[config.mk]
export PLATFORM = asap7
export DESIGN_NAME = wishbone_cmd_master
export DESIGN_NICKNAME = d
export VERILOG_FILES = /design/src/rtl/wishbone_cmd_master.sv
export SDC_FILE = /design/constraint.sdc
export NUM_CORES = 1
export LEC_CHECK = 0
export BUFFER_PORTS_ARGS = -buffer_cell BUFx2_ASAP7_75t_R
export CORE_ASPECT_RATIO = 0.75
export CORE_UTILIZATION = 50
export CORNER = BC
export DETAILED_ROUTE_END_ITERATION = 12
export PLACE_DENSITY = 0.8
export SLEW_MARGIN = 20
export SYNTH_ARGS = -nofsm -noshare
export SYNTH_HDL_FRONTEND = slang
export SYNTH_SLANG_ARGS = --single-unit
[constraint.sdc]
# times in ps, capacitances in fF
create_clock -name clk -period 190 [get_ports clk]
set_input_delay 28.5 -clock clk [delete_from_list [all_inputs] [get_ports clk]]
set_output_delay 28.5 -clock clk [all_outputs]
set_load 1 [all_outputs]
[src/rtl/wishbone_cmd_master.sv]
`default_nettype none
// ============================================================================
// Module      : wishbone_cmd_master
// Description : Bridges a valid/ready host command/response channel onto a
//               classic single-transfer Wishbone master port. One command is
//               in flight at a time: IDLE -> BUS (cyc/stb held until ack) ->
//               RESP (response held until the host consumes it).
//               Optional macro WB_CMD_MASTER_TIMEOUT_EN adds a bus-cycle ack
//               timeout that completes the transfer with rsp_err_o=1.
// Revision    : 1.0 - initial release
// ============================================================================
module wishbone_cmd_master #(
    parameter logic [15:0] TIMEOUT_CYCLES = 16'd255
) (
    input  logic        clk,
    input  logic        rst,
    // host command channel
    input  logic        cmd_valid_i,
    output logic        cmd_ready_o,
    input  logic        cmd_we_i,
    input  logic [31:0] cmd_adr_i,
    input  logic [31:0] cmd_dat_i,
    // host response channel
    output logic        rsp_valid_o,
    input  logic        rsp_ready_i,
    output logic [31:0] rsp_dat_o,
    output logic        rsp_err_o,
    // Wishbone master port
    output logic        m_we_o,
    output logic        m_cyc_o,
    output logic        m_stb_o,
    output logic [31:0] m_adr_o,
    output logic [31:0] m_dat_o,
    input  logic [31:0] m_dat_i,
    input  logic        m_ack_i,
    input  logic        m_int_i,
    output logic        irq_o
);

    typedef enum logic [1:0] {
        ST_IDLE = 2'd0,
        ST_BUS  = 2'd1,
        ST_RESP = 2'd2
    } state_t;

    state_t      r_state;
    logic        r_cmd_ready;
    logic        r_rsp_valid;
    logic [31:0] r_rsp_dat;
    logic        r_m_we;
    logic        r_m_cyc;
    logic        r_m_stb;
    logic [31:0] r_m_adr;
    logic [31:0] r_m_dat;
    logic        r_irq;

`ifdef WB_CMD_MASTER_TIMEOUT_EN
    logic        r_rsp_err;
    logic [15:0] r_count;
    logic        w_timeout;

    // The count reaches TIMEOUT_CYCLES on the edge that would increment it
    // from TIMEOUT_CYCLES-1, i.e. after exactly TIMEOUT_CYCLES ack-less cycles.
    assign w_timeout = (r_count == (TIMEOUT_CYCLES - 16'd1));
    assign rsp_err_o = r_rsp_err;
`else
    logic        w_unused_cfg;

    // Without the timeout feature the depth parameter has no function.
    assign w_unused_cfg = ^TIMEOUT_CYCLES;
    assign rsp_err_o    = 1'b0;
`endif

    // Command/bus/response sequencer; every output is a register.
    always_ff @(posedge clk or negedge rst) begin
        if (!rst) begin
            r_state     <= ST_IDLE;
            r_cmd_ready <= 1'b0;
            r_rsp_valid <= 1'b0;
            r_rsp_dat   <= 32'd0;
            r_m_we      <= 1'b0;
            r_m_cyc     <= 1'b0;
            r_m_stb     <= 1'b0;
            r_m_adr     <= 32'd0;
            r_m_dat     <= 32'd0;
`ifdef WB_CMD_MASTER_TIMEOUT_EN
            r_rsp_err   <= 1'b0;
            r_count     <= 16'd0;
`endif
        end else begin
            case (r_state)
                ST_IDLE: begin
                    if (cmd_valid_i && r_cmd_ready) begin
                        r_state     <= ST_BUS;
                        r_cmd_ready <= 1'b0;
                        r_m_cyc     <= 1'b1;
                        r_m_stb     <= 1'b1;
                        r_m_we      <= cmd_we_i;
                        r_m_adr     <= cmd_adr_i;
                        // write data is only driven for writes
                        r_m_dat     <= cmd_we_i ? cmd_dat_i : 32'd0;
`ifdef WB_CMD_MASTER_TIMEOUT_EN
                        r_count     <= 16'd0;
`endif
                    end else begin
                        r_cmd_ready <= 1'b1;
                    end
                end
                ST_BUS: begin
                    if (m_ack_i) begin
                        // ack wins over a timeout landing on the same edge
                        r_state     <= ST_RESP;
                        r_rsp_valid <= 1'b1;
                        r_rsp_dat   <= r_m_we ? 32'd0 : m_dat_i;
                        r_m_cyc     <= 1'b0;
                        r_m_stb     <= 1'b0;
                        r_m_we      <= 1'b0;
                        r_m_adr     <= 32'd0;
                        r_m_dat     <= 32'd0;
`ifdef WB_CMD_MASTER_TIMEOUT_EN
                        r_rsp_err   <= 1'b0;
`endif
                    end
`ifdef WB_CMD_MASTER_TIMEOUT_EN
                    else begin
                        r_count <= r_count + 16'd1;
                        if (w_timeout) begin
                            r_state     <= ST_RESP;
                            r_rsp_valid <= 1'b1;
                            r_rsp_dat   <= 32'd0;
                            r_rsp_err   <= 1'b1;
                            r_m_cyc     <= 1'b0;
                            r_m_stb     <= 1'b0;
                            r_m_we      <= 1'b0;
                            r_m_adr     <= 32'd0;
                            r_m_dat     <= 32'd0;
                        end
                    end
`endif
                end
                ST_RESP: begin
                    if (rsp_ready_i) begin
                        r_state     <= ST_IDLE;
                        r_rsp_valid <= 1'b0;
                        r_cmd_ready <= 1'b1;
                    end
                end
                default: begin
                    r_state <= ST_IDLE;
                end
            endcase
        end
    end

    // Interrupt line is simply retimed, independent of the sequencer state.
    always_ff @(posedge clk or negedge rst) begin
        if (!rst) begin
            r_irq <= 1'b0;
        end else begin
            r_irq <= m_int_i;
        end
    end

    assign cmd_ready_o = r_cmd_ready;
    assign rsp_valid_o = r_rsp_valid;
    assign rsp_dat_o   = r_rsp_dat;
    assign m_we_o      = r_m_we;
    assign m_cyc_o     = r_m_cyc;
    assign m_stb_o     = r_m_stb;
    assign m_adr_o     = r_m_adr;
    assign m_dat_o     = r_m_dat;
    assign irq_o       = r_irq;

endmodule
`default_nettype wire

==> out/summary.txt, run 1 <==
Routed Antenna Nets = 0
Sequential share of the synthesized area = 59.05%
Depth of the CTS H-tree = 3
Slew margin rel. = 65.43%
Area share of and/or/nand/nor cells after synthesis = 5.447%
CTS Sinks = 103
Top-count cell post-synth = DFFASRHQNx1
Largest family of logic cells by synthesized area = compound AO/OA/AOI/OAI gates
Status = finished, final reports clean
Critical Path RT = 226 ps
Worst Hold Path Cells = 3
Starting Density = 51.42%
#FFs+latches synth = 103
Final Hold Fails = 0
Start of the worst register-to-register path = r_state[1]$_DFFE_PN0P_
Cell Area, Placed = 85.56 um2
Setup total negative slack = 0 ps
RePlAce Congestion = 0.5809
Top cells by area, synth = DFFASRHQNx1, INVx1, OA211x2, AO21x1, AO22x2
GRT Util Overall = 11.07%
Post-Place Worst Slack = 10.86 ps
Final Cycle Share = 97.49%
Initial DRC Count = 134
Vias after detailed routing = 5,490
Core ar. = 128.6 um2
RSZ-0062 raised after global routing = no
Mean cell area of the mapped netlist = 0.1586 um2
Design area = 92.48 um2
Die area = 182.7 um2
Startpoint Class = flip-flop
Final #Nets = 893
Reg-to-Reg End = m_dat_o[15]$_DFFE_PN0P_
Reg clk slew, reported paths = 23 ps
Vias in the first global route = 5,307
Vias/cell = 6.339
I/O Buffers = 204
Share of cells above drive strength 1 = 50.13%
CTS tree = done
First-pass GRT wire length = 2563 um
Slew Limit Fails = 0
Final WS setup = 4.769 ps
Max Buffers Root-to-Sink = 2
DPL Wire Length = 1193 um
Synth top cells by count = DFFASRHQNx1, INVx1, AO21x1
Slowest cell on crit path = DFFASRHQNx1
Pwr Density = 38,610 nW/um2
Adder-cell share of the synthesized area = 0%
First-pass iteration count of the detailed router = 3
F_max = 5399 MHz
Post-synth top area cell = DFFASRHQNx1
Crit path cell chain = AND4x2 > BUFx6f > OA211x2 > AO21x2
Root buffer cell = BUFx4
Cell area after synthesis = 66.12 um2
Die boundary height = 11.96 um
# diodes = 0
Setup CP Type = flip-flop to flip-flop
Worst-path fanout max = 45
CTS Buf Count = 9
Worst vdd ir = 9.161 mV
Layout area overhead = 39.87%
Worst skew pair latency = 49 ps
HP Class = input port to flip-flop
Synth Flop Type = DFFASRHQNx1
Compound-Gate Fraction of Synth Area = 22.84%
Die width = 15.28 um
Synth top area share = 59.05%
Synthesis Warnings = 1
Post-synthesis xor/xnor area fraction = 0%
Path depth of the worst reg2reg path = 4
Hold Path End = m_adr_o[24]$_DFFE_PN0P_
Reg-to-reg slack, setup = 5 ps
Clock Skews = 3.421 ps
CP bufs+invs = 1
Final setup fails = 0
Post-Syn Instances = 417
Post-CTS Setup Repair Bufs = 0
Async S/R FF share, synth = 100.0%
Post-layout min period = 185.2 ps
Largest net degree at the start of global routing = 47
Wire per inst = 1.906 um
DRC violations left = 0
# rows = 36
Crit path DAT = 222 ps
Worst path top cell family by delay = flip-flops
Max stage delay on crit path = 60 ps
Worst-Margin Slew = 110.6 ps
Max-Cap Viols = 0
Final WL = 1651 um
Hold_sp = cmd_adr_i[24]
Post-synth cell types = 24
Critical path endpoint category = flip-flop
Number of I/O pins = 206
GRT overflow = 0
Leakage = 41.29 nW
placed cells by master, fill, tap and decap left out, drive strengths merged:
master,instances
DFFASRHQN,103
BUF,303
OR3,2
AO22,33
OR2,1
AND3,34
OA211,32
NAND2,1
NOR2,1
AO21,65
OA21,3
AND4,1
AOI21,2
TIELO,1
OAI21,1
TIEHI,103
INV,108
state kept, by name, summed over array words and instances, names as in the netlist:
register	flops
cmd_ready_o	1
irq_o	1
rsp_dat_o	32
rsp_valid_o	1
r_state	2
m_stb_o	1
m_we_o	1
m_adr_o	32
m_dat_o	32
logic make-up after synthesis:
logic type,count (synthesis)
compound gates,136
buf+inv,136
flops,103
other cells,2
simple gates,40
stage by stage:
stage                     utilization, %  total power [mW]  hold slack (ps)  cells
after floorplan                        -             2.618            11.60    519
after global placement             66.53             3.079            29.71    778
after detailed placement           66.53             3.107            29.73    778
after CTS                          71.67             3.565         0.002803    862
after global routing               71.92             3.693          0.04569    866
final                              71.92             3.570            1.156    866
area by class of cell:
cell class / count / area [um2]
sequential: 103 / 39.05
fill: 627 / 36.11
timing repair buffer: 292 / 21.86
multi-input combinational: 176 / 18.74
inverter: 104 / 4.622
tie: 104 / 4.549
tap: 72 / 2.100
clock buffer: 11 / 1.225
clock inverter: 4 / 0.3499
per-layer routing:
layer	vias up	global-route usage, %	routed length (um)	part of all wire, %
M1	1996	-	-	-
M2	2891	24.94	532	32
M3	494	21.75	765	46
M4	109	4.638	258	16
M5	0	3.453	94	5.7
M6	0	0	0	0
M7	-	0	0	0
worst max path at each step:
stage          cells after the start                      end  slack [ps]              startpoint
2_1_floorplan                      6  m_dat_o[23]$_DFFE_PN0P_          16  r_state[0]$_DFFE_PN0P_
3_3_place_gp                       4  m_dat_o[25]$_DFFE_PN0P_          15  r_state[1]$_DFFE_PN0P_
3_5_place_dp                       4  m_dat_o[15]$_DFFE_PN0P_          11  r_state[1]$_DFFE_PN0P_
4_1_cts                            4  m_dat_o[25]$_DFFE_PN0P_           8  r_state[1]$_DFFE_PN0P_
5_1_grt                            4  m_dat_o[10]$_DFFE_PN0P_           1  r_state[1]$_DFFE_PN0P_
6_report                           4  m_dat_o[15]$_DFFE_PN0P_           5  r_state[1]$_DFFE_PN0P_
worst reg2reg max path, stage delays in order, from the launching register on:
cell         delay, ps
DFFASRHQNx1         60
AND4x2              39
BUFx6f              28
OA211x2             33
AO21x2              13
where the power goes:
group          switching [mW]  internal (mW)  leakage, nW
registers               0.130           1.27         11.3
logic                   0.858          0.877         28.7
clock network           0.268          0.170         1.22
total                    1.26           2.31         41.3
repair_timing:
action                                 4_1_cts  5_1_grt
endpoints found under the hold margin       92        4
hold buffers                                69        4
resized for setup                            0        2
setup endpoints to repair                    0        6
Note: power is estimated with default switching activity, not from simulation.
==> run 2: changes to the inputs <==
--- a/config.mk
+++ b/config.mk
@@ -7,6 +7,7 @@
 export LEC_CHECK = 0
 export BUFFER_PORTS_ARGS = -buffer_cell BUFx2_ASAP7_75t_R
 export CORE_ASPECT_RATIO = 0.75
+export CORE_MARGIN = 2.5
 export CORE_UTILIZATION = 50
 export CORNER = BC
 export DETAILED_ROUTE_END_ITERATION = 12
==> run 2 against run 1 <==
  * Power rose by 2.5%
  * Core utilization rose by 0.57 points
  * Maximum frequency rose by 2.0%
  * Clock power rose by 11%
  * Final cell count rose by 0.46%
  * Clock skew fell by 0.74 ps
  * Global-route usage fell by 2.6 points
  * Wire length rose by 19%
  * Flip-flop and latch count did not move
  * Hold slack improved by 0.47 ps
  * Clock-buffer cell count rose by 2
==> out/summary.txt, run 2 (synthesis results as in run 1) <==
Reg-to-reg slack, setup = 9 ps (+4 ps)
Initial DRC Count = 122 (-9.0%)
# diodes = 0 (unchanged)
Final WL = 1970 um (+19%)
Slew margin rel. = 66.47% (+1.0 points)
Number of fill cells in the layout = 605 (-3.5%)
Layout area overhead = 40.97%
Final #Nets = 896 (+0.34%)
Hold Path End = m_adr_o[24]$_DFFE_PN0P_
DPL Wire Length = 1476 um (+24%)
Most frequent cells in the layout = BUFx2, DFFASRHQNx1, TIEHIx1, INVx1, AO21x1
Pint = 2.372 mW (+2.5%)
Share of cells above drive strength 1 = 50.13% (about the same)
HP Class = input port to flip-flop
GRT Util Overall = 8.431% (-2.6 points)
Switch share = 35.18% (about the same)
Worst Hold Path Cells = 3 (unchanged)
Critical path endpoint category = output port
# rows = 36 (unchanged)
Worst-path fanout max = 10 (-78%)
GRT overflow = 0 (unchanged)
Pwr Total = 3.659 mW (+2.5%)
Slowest cell on crit path = DFFASRHQNx1
Max stage delay on crit path = 70 ps (+10 ps)
M3 routed WL = 830 um (+8.5%)
Start of the worst register-to-register path = r_state[1]$_DFFE_PN0P_
Slew Limit Fails = 0 (unchanged)
Max-Cap Viols = 0 (unchanged)
Status = finished, final reports clean
Path depth of the worst reg2reg path = 3 (-1)
CTS Sinks = 103 (unchanged)
Vias after detailed routing = 5,590 (+1.8%)
Starting Density = 51.42% (unchanged)
Worst skew pair latency = 48 ps (about the same)
Worst-Margin Slew = 107.3 ps (-3.339 ps)
WL M2 = 586 um (+10%)
Part of the power in the clock network = 13.3% (+1.0 points)
Final Hold Slack = 1.631 ps (+0.4744 ps)
Final setup fails = 0 (unchanged)
DRC violations left = 0 (unchanged)
Setup CP Type = flip-flop to output port
Critical Path RT = 162 ps (-65 ps)
Setup total negative slack = 0 ps (unchanged)
Final Cycle Share = 95.56% (-1.9 points)
Max Buffers Root-to-Sink = 2 (unchanged)
Reg clk slew, reported paths = 23 ps (about the same)
Flop pwr share = 38.4% (-0.7 points)
First-pass iteration count of the detailed router = 4 (+1)
Final Hold Fails = 0 (unchanged)
CTS Buf Count = 9 (unchanged)
Die boundary height = 14.96 um (+25%)
Pwr Density = 39,250 nW/um2 (+1.7%)
Vias in the first global route = 5,309 (+0.038%)
Number of I/O pins = 206 (unchanged)
Final core occ = 72.48% (+0.57 points)
Crit path cell chain = INVx1 > BUFx2
I/O Buffers = 204 (unchanged)
Combinational share of power = 48.3% (-0.3 points)
Depth of the CTS H-tree = 3 (unchanged)
Root buffer cell = BUFx4
Design area = 93.21 um2 (+0.79%)
Reg-to-Reg End = m_adr_o[2]$_DFFE_PN0P_
RePlAce Congestion = 0.5526 (-4.9%)
Area occupied by multi-input gates = 18.71 um2 (-0.16%)
Startpoint Class = flip-flop
M4 WL = 379 um (+47%)
Worst vdd ir = 10.28 mV (+12%)
Wire per inst = 2.264 um (+19%)
First-pass GRT wire length = 2969 um (+16%)
FF+latch area = 39.05 um2 (unchanged)
F_max = 5508 MHz (+2.0%)
RSZ-0062 raised after global routing = no
CTS tree = done
NetSw = 1.287 mW (+2.4%)
Clock Skews = 2.681 ps (-0.7403 ps)
Crit path DAT = 153 ps (-69 ps)
Hold_sp = cmd_adr_i[24]
Vias/cell = 6.425 (+1.4%)
Die width = 18.28 um (+20%)
Critical path launch point = m_we_o$_DFFE_PN0P_
Post-layout min period = 181.6 ps (-3.663 ps)
Largest net degree at the start of global routing = 39 (-17%)
Die area = 273.4 um2 (+50%)
Routed Antenna Nets = 0 (unchanged)
Cell Area, Placed = 85.88 um2 (+0.37%)
Core ar. = 128.6 um2 (unchanged)
Commonest non-fill, non-tap cell in the layout = BUFx2
Leakage = 41.94 nW (+1.6%)
-- run 2: cell count changes in the layout (fill, tap and decap cells not counted), sizes merged --
cell	change
INV	-1
BUF	+5
-- run 2: how the worst max path moves through the flow --
| stage | to | slack, ps | depth (start not counted) |
|---|---|---|---|
| after floorplan | m_dat_o[23]$_DFFE_PN0P_ | 16 | 6 |
| after global placement | m_dat_o[10]$_DFFE_PN0P_ | 19 | 4 |
| after detailed placement | m_dat_o[0]$_DFFE_PN0P_ | 17 | 4 |
| after CTS | m_we_o | 7 | 2 |
| after global routing | m_we_o | 1 | 2 |
| final | m_we_o | 8 | 2 |
-- run 2: routing by layer --
layer / GRT usage [%] / part of all wire [%] / vias up
M6: 0 / 0 / 0
M1: - / - / 2003
M5: 4.448 / 8.7 / 4
M2: 16.38 / 30 / 2887
M7: 0 / 0 / -
M3: 14.72 / 42 / 574
M4: 6.521 / 19 / 122
-- run 2: per-stage QoR --
stage                     cells  worst slack, ps
final                       870            8.431
after detailed placement    779            16.80
after global routing        870            1.003
after global placement      779            18.59
after CTS                   864            6.934
after floorplan             519            15.97
-- run 2: critical path, delay by kind of cell (launching register included) --
family,cells,cell delay [ps]
buf+inv,2,34
flops,1,70
-- run 2: final cells by class --
type,instances,area share (%)
Multi-Input combinational cell,176,20.07
Clock inverter,3,0.3128
Tie cell,104,4.880
Tap cell,72,2.252
Sequential cell,103,41.89
Clock buffer,13,1.689
Inverter,104,4.959
Timing Repair Buffer,295,23.95
-- run 2: power by group through the flow --
stage          Combinational [mW]  Clock, mW  Sequential (mW)
2_1_floorplan                1.21          0             1.41
6_report                     1.77      0.488             1.40
3_5_place_dp                 1.73          0             1.43
5_1_grt                      1.86      0.516             1.42
4_1_cts                      1.77      0.494             1.40
3_3_place_gp                 1.71          0             1.42
-- run 2: what timing repair did --
item,4_1_cts,5_1_grt
endpoints found under the hold margin,90,7
setup buffers,0,0
hold buffers,69,6
resized for setup,0,0
==> run 3: changes to the inputs <==
--- a/config.mk
+++ b/config.mk
@@ -6,7 +6,7 @@
 export NUM_CORES = 1
 export LEC_CHECK = 0
 export BUFFER_PORTS_ARGS = -buffer_cell BUFx2_ASAP7_75t_R
-export CORE_ASPECT_RATIO = 0.75
+export CORE_ASPECT_RATIO = 0.5
 export CORE_MARGIN = 2.5
 export CORE_UTILIZATION = 50
 export CORNER = BC
==> run 3 against run 2 <==
  * First-iteration DRC count is 38% higher
  * Final cell count is 0.80% lower
  * Via count is 0.95% lower
  * Maximum frequency is 4.0% lower
  * Clock-buffer cell count is 1 lower
  * Critical path depth is 3 higher
  * Power is 0.42% lower
  * Final area hardly changed
  * Largest cell class unchanged
==> out/summary.txt, run 3 (synthesis results as in run 1) <==
Final WL = 1950 um (-1.0%)
Share of cells above drive strength 1 = 50.56% (+0.43 points)
Die area = 279.2 um2 (+2.1%)
CTS tree = done
# rows = 29 (-19%)
Critical path launch point = r_state[0]$_DFFE_PN0P_
Critical Path RT = 236 ps (+74 ps)
Startpoint Class = flip-flop
# diodes = 0 (unchanged)
Clock Skews = 3.156 ps (+0.4746 ps)
Depth of the CTS H-tree = 3 (unchanged)
Max stage delay on crit path = 55 ps (-14 ps)
Final setup fails = 0 (unchanged)
Crit path DAT = 235 ps (+82 ps)
DP Cell Count = 763 (-2.1%)
Commonest non-fill, non-tap cell in the layout = BUFx2
Initial DRC Count = 168 (+38%)
Slowest cell on crit path = DFFASRHQNx1
Worst-path fanout max = 33 (+23)
Post-Place Worst Slack = 6.694 ps (-10.11 ps)
First-pass GRT wire length = 2820 um (-5.0%)
WP depth = 5 (+3)
Fin cells = 863 (-0.80%)
Setup CP Type = flip-flop to flip-flop
Max-Cap Viols = 0 (unchanged)
Most frequent cells in the layout = BUFx2, DFFASRHQNx1, TIEHIx1, INVx1, AO21x1
CTS Sinks = 103 (unchanged)
Worst path top cell family by delay = flip-flops
Final Cycle Share = 99.55% (+4.0 points)
Worst-Margin Slew = 82.05 ps (-25.26 ps)
Post-layout min period = 189.1 ps (+7.567 ps)
Worst setup endpoint = m_dat_o[18]$_DFFE_PN0P_
Worst vdd ir = 11.80 mV (+15%)
Layout area overhead = 41.06% (about the same)
GRT overflow = 0 (unchanged)
Area occupied by multi-input gates = 18.71 um2 (unchanged)
DPL Wire Length = 1439 um (-2.5%)
CTS Buf Count = 9 (unchanged)
Final Hold Fails = 0 (unchanged)
Reg clk slew, reported paths = 22 ps (about the same)
Final #Nets = 903 (+0.78%)
Status = finished, final reports clean
Slew Limit Fails = 0 (unchanged)
FF+latch area = 39.05 um2 (unchanged)
Start of the worst register-to-register path = r_state[0]$_DFFE_PN0P_
Number of fill cells in the layout = 575 (-5.0%)
Starting Density = 52.13% (+0.71 points)
Wire per inst = 2.260 um (-0.21%)
Root buffer cell = BUFx4
Max Buffers Root-to-Sink = 2 (unchanged)
Vias in the first global route = 5,088 (-4.2%)
DRC violations left = 0 (unchanged)
Die boundary height = 13.13 um (-12%)
Routed Antenna Nets = 0 (unchanged)
Leakage = 42.01 nW (+0.17%)
Vias after detailed routing = 5,537 (-0.95%)
Reg-to-Reg End = m_dat_o[18]$_DFFE_PN0P_
Final WS setup = 0.8644 ps (-7.567 ps)
Reg-to-reg slack, setup = 0.9 ps (-8 ps)
Pwr Density = 39,060 nW/um2 (-0.48%)
Die width = 21.26 um (+16%)
Crit path cell chain = INVx4 > AND3x2 > NOR2x2 > BUFx3 > AO21x2
GRT Util Overall = 7.977% (-0.45 points)
Slew margin rel. = 74.36% (+7.9 points)
First-pass iteration count of the detailed router = 4 (unchanged)
Path depth of the worst reg2reg path = 5 (+2)
Worst Hold Path Cells = 3 (unchanged)
HP Class = input port to flip-flop
F_max = 5287 MHz (-4.0%)
Vias/cell = 6.416 (-0.14%)
Largest net degree at the start of global routing = 56 (+44%)
Post_cts resized = 0 (unchanged)
Final core occ = 73.53% (+1.0 points)
CP bufs+invs = 2 (unchanged)
Number of I/O pins = 206 (unchanged)
RePlAce Congestion = 0.5650 (+2.2%)
Pwr Total = 3.643 mW (-0.42%)
Core ar. = 126.8 um2 (-1.4%)
Critical path endpoint category = flip-flop
I/O Buffers = 204 (unchanged)
Worst skew pair latency = 49 ps (about the same)
==> run 3: worst min-delay path: stages <==
cell,delay [ps]
BUFx2,11
BUFx2,12
AO22x1,14
==> run 3: worst min path at each step <==
stage / start / endpoint
floorplan: rst / cmd_ready_o$_DFFE_PN0P_
global route: cmd_adr_i[9] / m_adr_o[9]$_DFFE_PN0P_
finish: cmd_adr_i[0] / m_adr_o[0]$_DFFE_PN0P_
detailed placement: m_int_i / irq_o$_DFF_PN0_
global placement: m_int_i / irq_o$_DFF_PN0_
CTS: cmd_adr_i[18] / m_adr_o[18]$_DFFE_PN0P_
==> run 3: report_power, final <==
part | internal, mW | switching [mW] | leakage [nW] | total [mW]
clock network | 0.209 | 0.282 | 1.51 | 0.491
registers | 1.27 | 0.123 | 11.3 | 1.39
logic | 0.884 | 0.880 | 29.2 | 1.76
==> run 3: routing by layer <==
layer | wire length, um | GRT usage [%] | up-vias
M1 | - | - | 2017
M2 | 558 | 14.08 | 2907
M3 | 918 | 15.59 | 447
M4 | 273 | 4.967 | 164
M5 | 201 | 4.711 | 2
M6 | 0 | 0 | 0
M7 | 0 | 0 | -
==> run 3: cell type report <==
class / instances / area share, %
clock buffer: 12 / 1.563
clock inverter: 4 / 0.6566
inverter: 104 / 4.955
multi-input combinational: 176 / 20.06
sequential: 103 / 41.86
tap: 58 / 1.813
tie: 104 / 4.877
timing repair buffer: 302 / 24.21
==> run 3: timing repair <==
item                       CTS  global route
setup buffers                0             1
setup endpoints to repair    0            44
hold endpoints to repair    77            12
hold buffers                71            12
==> run 3: through the flow <==
step           cell area (um2)  hold slack, ps  setup TNS (ps)
6_report                 93.27           2.424               0
5_1_grt                  93.27         -0.2652         -0.7027
4_1_cts                  92.31          0.3506               0
3_5_place_dp             85.06           29.91               0
3_3_place_gp             85.06           29.90               0
2_1_floorplan            70.58           11.60               0
